**config.mk**
```make
export PLATFORM = ihp-sg13g2
export DESIGN_NAME = pixel_to_fixed_stream_flat
export DESIGN_NICKNAME = d
export VERILOG_FILES = /design/src/rtl/pixel_pkg.sv /design/src/rtl/pixel_to_fixed_stream_if.sv /design/src/rtl/skid_buffer.sv /design/src/rtl/pixel_to_fixed_stream.sv /design/src/flat_wrapper.sv
export SDC_FILE = /design/constraint.sdc
export NUM_CORES = 1
export LEC_CHECK = 0
export BUFFER_PORTS_ARGS = -buffer_cell sg13g2_buf_2
export CORE_ASPECT_RATIO = 1.1
export CORE_UTILIZATION = 38
export CTS_CLUSTER_DIAMETER = 200
export DETAILED_ROUTE_END_ITERATION = 8
export REMOVE_ABC_BUFFERS = 1
export SLEW_MARGIN = 20
export SYNTH_ARGS = -nofsm -noshare
export SYNTH_HDL_FRONTEND = slang
export SYNTH_HIERARCHICAL = 1
export SYNTH_SLANG_ARGS = --single-unit
```
**constraint.sdc**
```tcl
create_clock -name clk -period 1.3 [get_ports clk]
set_input_delay 0.065 -clock clk [delete_from_list [all_inputs] [get_ports clk]]
set_output_delay 0.065 -clock clk [all_outputs]
set_load 0.01 [all_outputs]
```
**src/rtl/pixel_pkg.sv**
```systemverilog
// Pixel-domain constants and types shared by the input unpacker and the 8-bit output stage.
// Pure declarations; no logic.
package pixel_pkg;
    localparam int PIXEL_W   = 8;
    localparam int PIXEL_MAX = 255;
    localparam int PIXEL_MID = 128;

    typedef logic [PIXEL_W-1:0] pixel_t;
endpackage

```
**src/rtl/pixel_to_fixed_stream_if.sv**
```systemverilog
// Pixel-in / sample-out stream bundle; master is the upstream+downstream environment, slave is the unpacker.
// PRECISION must match the unpacker instance it connects to.
interface pixel_to_fixed_stream_if #(
    parameter int PRECISION = 16
);
    import pixel_pkg::*;

    pixel_t                        in_pixel;
    logic                          in_valid;
    logic                          in_ready;
    logic signed [PRECISION-1:0]   out_sample;
    logic                          out_valid;
    logic                          out_ready;
    logic                          out_sol;
    logic                          out_eol;

    modport master (
        output in_pixel, in_valid, out_ready,
        input  in_ready, out_sample, out_valid, out_sol, out_eol
    );

    modport slave (
        input  in_pixel, in_valid, out_ready,
        output in_ready, out_sample, out_valid, out_sol, out_eol
    );
endinterface

```
**src/rtl/skid_buffer.sv**
```systemverilog
// Two-entry skid buffer: registered output (main) plus one overflow slot; 1-cycle latency.
// in_ready is a pure register (~skid_valid), so out_ready never reaches in_ready combinationally.
module skid_buffer #(
    parameter int W = 18
) (
    input  logic         clk,
    input  logic         reset,
    input  logic [W-1:0] in_data,
    input  logic         in_valid,
    output logic         in_ready,
    output logic [W-1:0] out_data,
    output logic         out_valid,
    input  logic         out_ready
);
    logic [W-1:0] main_data;
    logic         main_valid;
    logic [W-1:0] skid_data;
    logic         skid_valid;
    logic         accept;
    logic         main_free;

    assign accept    = in_valid & ~skid_valid;
    // Main can take new data when empty or when its current word leaves at this edge.
    assign main_free = ~main_valid | out_ready;

    always_ff @(posedge clk) begin
        if (reset) begin
            main_data  <= '0;
            main_valid <= 1'b0;
            skid_data  <= '0;
            skid_valid <= 1'b0;
        end else if (main_free) begin
            if (skid_valid) begin
                main_data  <= skid_data;
                main_valid <= 1'b1;
                skid_valid <= 1'b0;
            end else if (accept) begin
                main_data  <= in_data;
                main_valid <= 1'b1;
            end else begin
                main_valid <= 1'b0;
            end
        end else if (accept) begin
            skid_data  <= in_data;
            skid_valid <= 1'b1;
        end
    end

    assign in_ready  = ~skid_valid;
    assign out_data  = main_data;
    assign out_valid = main_valid;
endmodule

```
**src/rtl/pixel_to_fixed_stream.sv**
```systemverilog
// Unpacks unsigned 8-bit pixels into signed PRECISION-bit fixed-point samples tagged with sol/eol; 1-cycle latency.
// Backpressure absorbed by a 2-entry skid buffer; in_ready is registered. Optional: PIXEL_CENTER_EN.
module pixel_to_fixed_stream
    import pixel_pkg::*;
#(
    parameter int PRECISION = 16,
    parameter int SHIFT     = 0,
    parameter int WIDTH     = 640
) (
    input  logic                      clk,
    input  logic                      reset,
    pixel_to_fixed_stream_if.slave    bus
);
    localparam int COL_W = (WIDTH > 2) ? $clog2(WIDTH) : 1;
    localparam logic [COL_W-1:0] LAST_COL = COL_W'(WIDTH - 1);
    localparam int PAY_W = PRECISION + 2;

    if (PRECISION < PIXEL_W + 1 + SHIFT) begin : g_bad_precision
        $error("pixel_to_fixed_stream: PRECISION must be >= 9 + SHIFT");
    end
    if (WIDTH < 2) begin : g_bad_width
        $error("pixel_to_fixed_stream: WIDTH must be >= 2");
    end
    if ($bits(bus.out_sample) != PRECISION) begin : g_bad_bus
        $error("pixel_to_fixed_stream: interface PRECISION mismatch");
    end

    logic                        accept;
    logic [COL_W-1:0]            col;
    logic signed [PRECISION-1:0] sample;
    logic                        sol;
    logic                        eol;
    logic [PAY_W-1:0]            pay_in;
    logic [PAY_W-1:0]            pay_out;
    logic                        buf_ready;

`ifdef PIXEL_CENTER_EN
    logic signed [PIXEL_W:0] centered;
    always_comb begin
        centered = $signed({1'b0, bus.in_pixel}) - $signed((PIXEL_W + 1)'(PIXEL_MID));
        sample   = PRECISION'(centered) <<< SHIFT;
    end
`else
    always_comb begin
        sample = $signed(PRECISION'(bus.in_pixel) << SHIFT);
    end
`endif

    assign accept = bus.in_valid & buf_ready;
    assign sol    = (col == '0);
    assign eol    = (col == LAST_COL);
    assign pay_in = {sol, eol, sample};

    // Column position of the next pixel to be accepted; reset abandons any partial line.
    always_ff @(posedge clk) begin
        if (reset) begin
            col <= '0;
        end else if (accept) begin
            col <= (col == LAST_COL) ? '0 : col + 1'b1;
        end
    end

    skid_buffer #(.W(PAY_W)) u_skid (
        .clk       (clk),
        .reset     (reset),
        .in_data   (pay_in),
        .in_valid  (bus.in_valid),
        .in_ready  (buf_ready),
        .out_data  (pay_out),
        .out_valid (bus.out_valid),
        .out_ready (bus.out_ready)
    );

    assign bus.in_ready   = buf_ready;
    assign bus.out_sol    = pay_out[PAY_W-1];
    assign bus.out_eol    = pay_out[PAY_W-2];
    assign bus.out_sample = $signed(pay_out[PRECISION-1:0]);
endmodule

```
**src/flat_wrapper.sv**
```systemverilog
// flat-port wrapper written by rule: the top's interface ports become plain ports
module pixel_to_fixed_stream_flat import pixel_pkg::*;
#(
    parameter int PRECISION = 16,
    parameter int SHIFT     = 0,
    parameter int WIDTH     = 640
)
  (clk, reset, bus_in_pixel, bus_in_valid, bus_out_ready, bus_in_ready, bus_out_sample, bus_out_valid, bus_out_sol, bus_out_eol);
  pixel_to_fixed_stream_if #(.PRECISION(PRECISION)) bus_i ();
  input  logic clk;
  input  logic reset;
  input wire logic [$bits(bus_i.in_pixel)-1:0] bus_in_pixel;
  input wire logic [$bits(bus_i.in_valid)-1:0] bus_in_valid;
  input wire logic [$bits(bus_i.out_ready)-1:0] bus_out_ready;
  output wire logic [$bits(bus_i.in_ready)-1:0] bus_in_ready;
  output wire logic [$bits(bus_i.out_sample)-1:0] bus_out_sample;
  output wire logic [$bits(bus_i.out_valid)-1:0] bus_out_valid;
  output wire logic [$bits(bus_i.out_sol)-1:0] bus_out_sol;
  output wire logic [$bits(bus_i.out_eol)-1:0] bus_out_eol;
  assign bus_i.in_pixel = bus_in_pixel;
  assign bus_i.in_valid = bus_in_valid;
  assign bus_i.out_ready = bus_out_ready;
  assign bus_in_ready = bus_i.in_ready;
  assign bus_out_sample = bus_i.out_sample;
  assign bus_out_valid = bus_i.out_valid;
  assign bus_out_sol = bus_i.out_sol;
  assign bus_out_eol = bus_i.out_eol;
  pixel_to_fixed_stream #(.PRECISION(PRECISION), .SHIFT(SHIFT), .WIDTH(WIDTH)) u_core (.clk(clk), .reset(reset), .bus(bus_i));
endmodule
```
==> impl_metrics.yaml, run 1 <==
die:
  fp.dieW_microns: 144
  boundaryPins: 32
  die_height_microns: 155
  row_count: 31
  coreArea_sq_mm: 0.0127
  start_util_pct: 38.9
  die_area_sq_mm: 0.0222
  nWellTaps: 0
drt:
  wl_microns: 7720
  ant_nets: 0
  drtPass1Iterations: 4
  drt-initial-drc-count: 96
  drcViolationCount: 0
  via_per_inst: 5.51
  post_drt_wl_per_cell_microns: 21.0
  vias: 2026
global_route:
  grt_pass1_wl_microns: 12700
  grt_overflow: 0
  grt.total_usage_pct: 5.05
  antenna_found_initial: 0
  grt_pass1_vias: 2120
  grt_max_degree: 9
logic_synthesis:
  synth-compound-area-share_pct: 12.6
  syn_avg_cell_area_sq_um: 19.2
  synth_top_area_share_pct: 47.6
  synthSimpleGateAreaFrac_pct: 20.3
  yosysMostFrequentCell: "dfrbpq_1"
  yosys.area.top_type: "dfrbpq_1"
  synth-seq-cells: 48
  yosysUniqueCellTypes: 32
  yosys_warnings: 5
  synth.area.mux_share_pct: 6.98
  synth_comb_area_leader: "simple AND/OR/NAND/NOR gates"
  ys_seq_area_share_pct: 47.6
  synth-xor-area-share_pct: 2.35
  synth.area.top_cells: "dfrbpq_1 (48%), mux2_1 (7.0%), nor3_2 (6.3%), buf_8 (5.2%), a21oi_2 (5.0%)"
  postSynthCellCount: 257
  syn_area_sq_mm: 0.00494
  netlist_top_cells_count: "dfrbpq_1 (48), nand3_1 (23), a21oi_1 (22)"
  ys.flop_type: "dfrbpq_1"
placed_design:
  gp_congestion: 0.458
  placedInstanceArea_sq_mm: 0.00546
  dp_slack_ps: 220
  portBuffers: 31
  dp_hpwl_microns: 5850
cells_and_area:
  area_delta_synth_final_pct: 14.2
  drive_gt1_share_pct: 23.6
  final_area_sq_mm: 0.00564
  diodes: 0
  seqCellArea_sq_mm: 0.00235
  fill_cells: 796
  nNetsFinal: 382
  multi_input_comb_area_sq_mm: 0.00208
  final_util_pct: 44.4
worst_setup_path:
  regToRegSetupSlack_ps: 200
  path_cells: "buf_1, nor2_2, buf_1, nor3_1, nor3_2"
  cpMostUsedCell: "buf_1"
  cp_slowest_stage_delay_ps: 280
  cp-end-kind: "flop"
  arrival_ps: 1220
  crit_required_ps: 1410
  path_buf_inv: 2
  worst-setup-path-type: "flop to flop"
  worstPathMaxFanout: 8
  path_delay_family: "buffers and inverters"
  startpoint_type: "flop"
  slowest_stage: "dfrbpq_1"
timing:
  hold_viol_final: 0
  setup-tns-final_ps: 0
  clock_skew_ps: 4.05
  fmax_mhz: 909
  fin_crit_ps: 1100
  grt_setup_unrepaired: "false"
  worst_pin_slew_ps: 263
  whs_ps: 14.8
  setup_ws_ps: 200
  fanout_violations: 0
  fin_crit_sh_pct: 84.6
  slew_headroom_pct: 89.5
  slew_viol_final: 0
  setup_viol: 0
power:
  power_density_mw_per_mm2: 526
  power.leakage_uw: 0.459
  peakVddDrop_v: 0.00382
cts:
  clock_path_buffers: 2
  clk_pin_slew_ps: 50
  cts-root-buf: "buf_4"
  cts_sinks: 48
  cts_inserted_buffers: 9
  h-tree-depth: 3
  clock_latency_ps: 240
  cts_tree: "built"
  postCtsSetupBuffers: 0
run:
  cap_viol_max_count: 0
hold_path:
  hold_path.class: "primary input to flop"
run_status:
  status: "finished clean"
## final cells by class
| class | count | area share, % |
|---|---|---|
| Timing Repair Buffer | 65 | 10.5 |
| Clock buffer | 9 | 2.32 |
| Sequential cell | 48 | 41.7 |
| Inverter | 3 | 0.289 |
| Tie cell | 64 | 8.23 |
| Multi-Input combinational cell | 179 | 36.9 |
## cells by family (layout without fill, tap and decap cells)
group	count (synthesis)	after routing
AOI/OAI and AO/OA	58	58
xor gates and xnor gates	8	8
buffers and inverters	27	77
DFF	48	48
muxes	19	19
other	3	64
and+or+nand+nor	94	94
## state kept, by name (all words and copies together) (netlist names)
register                  flops
u_core/u_skid/out_valid       1
u_core/col                   10
u_core/u_skid/skid_valid      1
u_core/u_skid/out_data       18
u_core/u_skid/skid_data      18
## cells in the final DEF, fill, tap and decap left out, drive strengths merged, types with 3 or more instances in the layout
cell type | netlist | routed
tiehi | 2 | 48
xnor2 | 3 | 3
dlygate4sd3 | 0 | 3
nor2b | 4 | 4
a21oi | 39 | 39
xor2 | 5 | 5
inv | 3 | 3
nand4 | 3 | 3
nor4 | 3 | 3
tielo | 1 | 16
nor2 | 13 | 13
buf | 24 | 71
nand3 | 23 | 23
nor3 | 38 | 38
o21ai | 18 | 18
nand2 | 3 | 3
mux2 | 19 | 19
dfrbpq | 48 | 48
nand2b | 3 | 3
## worst min-delay path: stages
cell and delay [ps]:
buf_2 60, nand3_1 40, a21oi_1 50
## routing by layer
layer / vias to the layer above / global-route usage (%) / wire (microns)
Metal1: 1111 / - / -
Metal2: 900 / 12.8 / 4330
Metal3: 15 / 7.91 / 3310
Metal4: 0 / 0 / 81
Metal5: - / 0 / 0
## final timing paths
check / from / endpoint / cells past startpoint
max reg2reg: u_core/u_skid/skid_valid$_SDFFE_PP0P_ / u_core/u_skid/out_data[11]$_SDFFE_PP0P_ / 5
min: bus_in_pixel[3] / u_core/u_skid/skid_data[3]$_SDFFE_PP0P_ / 3
max: u_core/u_skid/skid_valid$_SDFFE_PP0P_ / u_core/u_skid/out_data[11]$_SDFFE_PP0P_ / 5
min reg2reg: u_core/u_skid/out_data[6]$_SDFFE_PP0P_ / u_core/u_skid/out_data[6]$_SDFFE_PP0P_ / 2
## power breakdown
part	switching (uW)	internal [uW]
clock network	317	255
registers	28.3	2070
logic	168	128
## timing repair
action                                 4_1_cts  5_1_grt
hold buffers                                 1        2
endpoints found under the hold margin        2        2
gates resized for setup                      0        0
## per-stage QoR
stage | power, uW | std cells
finish | 2970 | 368
global route | 3090 | 368
CTS | 2990 | 366
detailed placement | 2420 | 356
global placement | 2420 | 356
floorplan | 2290 | 294
No activity file was read; power rests on OpenSTA's default activity.
==> run 2, diff against run 1 <==
- clock period: 1.3 -> 0.9 ns (I/O delays scaled with it)
==> impl_metrics.yaml, run 2 (synthesis gave the netlist of run 1 again) <==
run_status:
  status: "finished with violations"
  violations: "negative setup slack"
global_route:
  top_usage_layer: "Metal2"
  grt.total_usage_pct: 5.38
  grt_use_metal3_pct: 8.19
  grt_pass1_vias: 2301
  use_metal2_pct: 13.9
  grt_max_degree: 9
  grt_pass1_wl_microns: 13500
  antenna_found_initial: 0
  gr-usage-metal4_pct: 0
  grt_overflow: 0
timing:
  setup_ws_ps: -25.5
  fin_crit_ps: 926
  slew_headroom_pct: 91.0
  slew_viol_final: 0
  worst_pin_slew_ps: 226
  grt_setup_unrepaired: "true"
  hold_viol_final: 0
  fin_crit_sh_pct: 103
  setup_viol: 2
  fanout_violations: 0
  fmax_mhz: 1080
  setup-tns-final_ps: -45.1
  clock_skew_ps: 3.50
die:
  start_util_pct: 38.9
  coreArea_sq_mm: 0.0127
  boundaryPins: 32
  row_count: 31
  die_area_sq_mm: 0.0222
  nWellTaps: 0
  fp.dieW_microns: 144
  die_height_microns: 155
worst_setup_path:
  crit_required_ps: 1010
  cp-end-kind: "flop"
  worst_r2r_path_depth: 4
  worstPathMaxFanout: 4
  rr_endpoint: "u_core/col[9]$_SDFFE_PP0P_"
  critPathLaunch: "u_core/col[3]$_SDFFE_PP0P_"
  regToRegSetupSlack_ps: -30
  startpoint_type: "flop"
  worst-setup-path-type: "flop to flop"
  crit_end: "u_core/col[9]$_SDFFE_PP0P_"
  r2r-start: "u_core/col[3]$_SDFFE_PP0P_"
  arrival_ps: 1040
cts:
  clock_latency_ps: 240
  clock_path_buffers: 2
  cts_inserted_buffers: 9
  cts_sinks: 48
  cts_tree: "built"
  clk_pin_slew_ps: 50
  h-tree-depth: 3
  cts-root-buf: "buf_4"
cells_and_area:
  drive_gt1_share_pct: 32.2
  layout_commonest_cell: "tiehi"
  area_delta_synth_final_pct: 25.2
  diodes: 0
  nNetsFinal: 415
  final_util_pct: 48.7
  final_cell_mix: "tiehi (48), buf_2 (43), dfrbpq_1 (41)"
drt:
  via_per_inst: 5.35
  vias: 2145
  drtPass1Iterations: 4
  drcViolationCount: 0
  drt-initial-drc-count: 73
  ant_nets: 0
  post_drt_wl_per_cell_microns: 20.9
  wl_microns: 8380
placed_design:
  dp_slack_ps: -48.8
  gp_congestion: 0.470
  portBuffers: 31
  dp_hpwl_microns: 6320
power:
  power_density_mw_per_mm2: 707
  power.leakage_uw: 0.442
  peakVddDrop_v: 0.00488
hold_path:
  hold_start: "bus_in_pixel[1]"
  hold_path.class: "primary input to flop"
run:
  cap_viol_max_count: 0
run 2: changes by cell type in the layout (fill, tap and decap cells not counted), sizes merged:
cell	previous run	this run
buf	71	100
dlygate4sd3	3	7
run 2: critical path: stages, from the launching register on:
cell and delay, ps:
dfrbpq_2 200, nand4_1 190, nor3_2 140, mux2_1 200, a21oi_2 70
run 2: how the worst min path moves through the flow:
stage / endpoint / cells past startpoint
CTS: u_core/u_skid/skid_data[1]$_SDFFE_PP0P_ / 3
floorplan: u_core/col[9]$_SDFFE_PP0P_ / 1
finish: u_core/u_skid/skid_data[1]$_SDFFE_PP0P_ / 3
global placement: u_core/u_skid/skid_data[4]$_SDFFE_PP0P_ / 3
detailed placement: u_core/u_skid/skid_data[3]$_SDFFE_PP0P_ / 3
global route: u_core/u_skid/skid_data[1]$_SDFFE_PP0P_ / 3
run 2: routing by layer:
layer	vias up	part of all wire, %	routed length (microns)
Metal1	1176	-	-
Metal2	959	58	4880
Metal3	10	41	3460
Metal4	0	0.42	35
Metal5	-	0	0
run 2: area by class of cell:
cell class / count / area (sq um)
clock buffer: 9 / 131
fill: 739 / 6520
inverter: 3 / 18.1
multi-input combinational: 179 / 2160
sequential: 48 / 2360
tie: 64 / 464
timing repair buffer: 98 / 1050
run 2: repair_timing:
action / 4_1_cts / 5_1_grt
hold buffers: 7 / 0
gates resized for setup: 17 / 13
pin swaps: 3 / 8
endpoints found under the setup margin: 27 / 27
setup buffers: 4 / 0
hold endpoints to repair: 7 / 0
run 2: power breakdown:
part	switching, uW	internal [uW]
Clock	459	368
Sequential	37.4	2990
Combinational	268	246
Total	765	3610
run 2: per-stage QoR:
step / std cells / instance area (sq um) / power [uW] / hold WS [ps]
finish: 401 / 6190 / 4370 / 22.5
global route: 401 / 6190 / 4530 / 24.0
CTS: 401 / 6140 / 4400 / 6.33
detailed placement: 381 / 5780 / 3540 / 235
global placement: 381 / 5780 / 3530 / 229
floorplan: 294 / 4920 / 3310 / 94.9
==> run 3, diff against run 2 <==
- SYNTH_HIERARCHICAL: 1 -> not set
==> impl_metrics.yaml, run 3 <==
logic_synthesis:
  synth_comb_area_leader: "simple AND/OR/NAND/NOR gates"
  syn_area_sq_mm: 0.00290
  yosysMostFrequentCell: "dfrbpq_1"
  synth.area.top_cells: "dfrbpq_1 (54%), nor2_1 (7.3%), mux2_1 (5.6%), nand2_1 (5.3%), a21oi_1 (4.4%)"
  ys_seq_area_share_pct: 54.1
  postSynthCellCount: 173
  syn_avg_cell_area_sq_um: 16.8
  ys.flop_type: "dfrbpq_1"
  netlist_top_cells_count: "dfrbpq_1 (32), nor2_1 (29), nand2_1 (21)"
  yosys.area.top_type: "dfrbpq_1"
  synth-xor-area-share_pct: 4.51
  synth-seq-cells: 32
  yosys_warnings: 1
  synth.area.mux_share_pct: 5.63
  synthSimpleGateAreaFrac_pct: 25.0
  yosysUniqueCellTypes: 27
  synth_top_area_share_pct: 54.1
  synth-compound-area-share_pct: 5.69
timing:
  setup_ws_ps: -17.8
  clock_skew_ps: 3.53
  fin_crit_ps: 918
  fmax_mhz: 1090
  slew_viol_final: 0
  fin_crit_sh_pct: 102
  slew_headroom_pct: 90.7
  worst_pin_slew_ps: 232
  fanout_violations: 0
  hold_viol_final: 0
  grt_setup_unrepaired: "true"
  setup_viol: 4
placed_design:
  dp_slack_ps: -53.7
  gp_congestion: 0.452
  placedInstanceArea_sq_mm: 0.00357
  portBuffers: 23
  dp_hpwl_microns: 4060
hold_path:
  hold_start: "reset"
  hold_depth: 2
  holdPathEnd: "u_core.u_skid.out_data[7]$_SDFFE_PP0P_"
  hold_path.class: "primary input to flop"
worst_setup_path:
  r2r-start: "u_core.u_skid.skid_valid$_SDFFE_PP0P_"
  worst-setup-path-type: "flop to flop"
  worstPathMaxFanout: 5
  regToRegSetupSlack_ps: -20
  slowest_stage: "dfrbpq_2"
  startpoint_type: "flop"
  rr_endpoint: "u_core.col[9]$_SDFFE_PP0P_"
  arrival_ps: 1020
  crit_required_ps: 1000
  cp-end-kind: "flop"
  path_cells: "nand2b_2, buf_1, nor3_2, mux2_1, o21ai_1"
  path_buf_inv: 1
  cp_slowest_stage_delay_ps: 200
  worst_r2r_path_depth: 5
  path_delay_family: "simple AND/OR/NAND/NOR gates"
drt:
  drt-metal2-wl_microns: 3420
  wl_metal3_microns: 2020
  drcViolationCount: 0
  wl_microns: 5550
  post_drt_wl_per_cell_microns: 19.7
  drt-initial-drc-count: 80
  drtPass1Iterations: 4
  wl_metal4_microns: 103
  ant_nets: 0
  via_per_inst: 4.86
  vias: 1366
global_route:
  grt_pass1_wl_microns: 8400
  grt_pass1_vias: 1363
  grt_overflow: 0
  grt.total_usage_pct: 5.26
  antenna_found_initial: 0
  grt_max_degree: 9
cells_and_area:
  seqCellArea_sq_mm: 0.00158
  area_delta_synth_final_pct: 41.6
  final_cell_mix: "buf_1 (32), tiehi (32), buf_2 (30)"
  diodes: 0
  fill_cells: 400
  nNetsFinal: 295
  final_area_sq_mm: 0.00410
  drive_gt1_share_pct: 28.1
  multi_input_comb_area_sq_mm: 0.00132
run_status:
  status: "finished with violations"
  violations: "negative setup slack"
cts:
  cts_inserted_buffers: 9
  clk_pin_slew_ps: 40
  clock_latency_ps: 220
  cts_sinks: 32
  cts_tree: "built"
  clock_path_buffers: 2
  h-tree-depth: 3
  cts-root-buf: "buf_4"
die:
  nWellTaps: 0
  fp.dieW_microns: 118
  die_area_sq_mm: 0.0150
  start_util_pct: 40.4
  row_count: 23
  boundaryPins: 32
  coreArea_sq_mm: 0.00718
  die_height_microns: 127
power:
  power.leakage_uw: 0.212
  power_density_mw_per_mm2: 731
  peakVddDrop_v: 0.0108
run:
  cap_viol_max_count: 0
==> run 3: cells by family (layout without fill, tap and decap cells) <==
| logic type | after synthesis | count (layout) |
|---|---|---|
| compound gates | 17 | 17 |
| xor+xnor | 9 | 9 |
| buf+inv | 19 | 89 |
| flops | 32 | 32 |
| mux | 9 | 9 |
| other cells | 2 | 40 |
| simple gates | 85 | 85 |
==> run 3: per-layer routing <==
| metal | global-route usage [%] | vias up | part of all wire (%) |
|---|---|---|---|
| Metal5 | 0 | - | 0 |
| Metal4 | 0 | 0 | 1.9 |
| Metal3 | 7.22 | 18 | 36 |
| Metal2 | 14.8 | 569 | 62 |
| Metal1 | - | 779 | - |
==> run 3: report_power, final <==
group | total [uW] | switching [uW] | internal, uW
Combinational | 297 | 151 | 146
Clock | 687 | 322 | 364
Sequential | 2020 | 19.7 | 2000
==> run 3: cell type report <==
class	instances	share of cell area [%]
flip-flops and latches	32	38.4
clock buffers	9	3.18
multi-input cells	120	32.1
repair buffers	76	18.7
inverters	4	0.531
tie cells	40	7.07
==> run 3: how the worst max path moves through the flow <==
stage | start | to | cells after the start
after floorplan | u_core.u_skid.skid_valid$_SDFFE_PP0P_ | u_core.u_skid.skid_data[16]$_SDFFE_PP0P_ | 4
after global placement | u_core.u_skid.skid_valid$_SDFFE_PP0P_ | u_core.u_skid.skid_data[6]$_SDFFE_PP0P_ | 5
after detailed placement | u_core.col[1]$_SDFFE_PP0P_ | u_core.u_skid.out_data[17]$_SDFFE_PP0P_ | 4
after CTS | u_core.col[3]$_SDFFE_PP0P_ | u_core.u_skid.out_data[16]$_SDFFE_PP0P_ | 4
after global routing | u_core.u_skid.skid_valid$_SDFFE_PP0P_ | u_core.col[9]$_SDFFE_PP0P_ | 5
final | u_core.u_skid.skid_valid$_SDFFE_PP0P_ | u_core.col[9]$_SDFFE_PP0P_ | 5
==> run 3: timing repair <==
action | 4_1_cts | 5_1_grt
endpoints found under the setup margin | 25 | 27
pin swaps | 7 | 24
endpoints found under the hold margin | 3 | 5
gates resized for setup | 13 | 22
hold buffers | 3 | 5
setup buffers | 6 | 8
==> run 3: through the flow <==
stage / util (%) / hold WS (ps) / TNS (ps) / power, uW / cells
after global routing: 57.2 / 33.7 / -1290 / 3120 / 281
after global placement: 49.7 / 227 / -320 / 2270 / 250
after floorplan: - / 97.7 / -991 / 2150 / 196
after detailed placement: 49.7 / 230 / -421 / 2270 / 250
final: 57.2 / 38.6 / -42.1 / 3000 / 281
after CTS: 53.7 / 0.321 / -8.41 / 2990 / 268
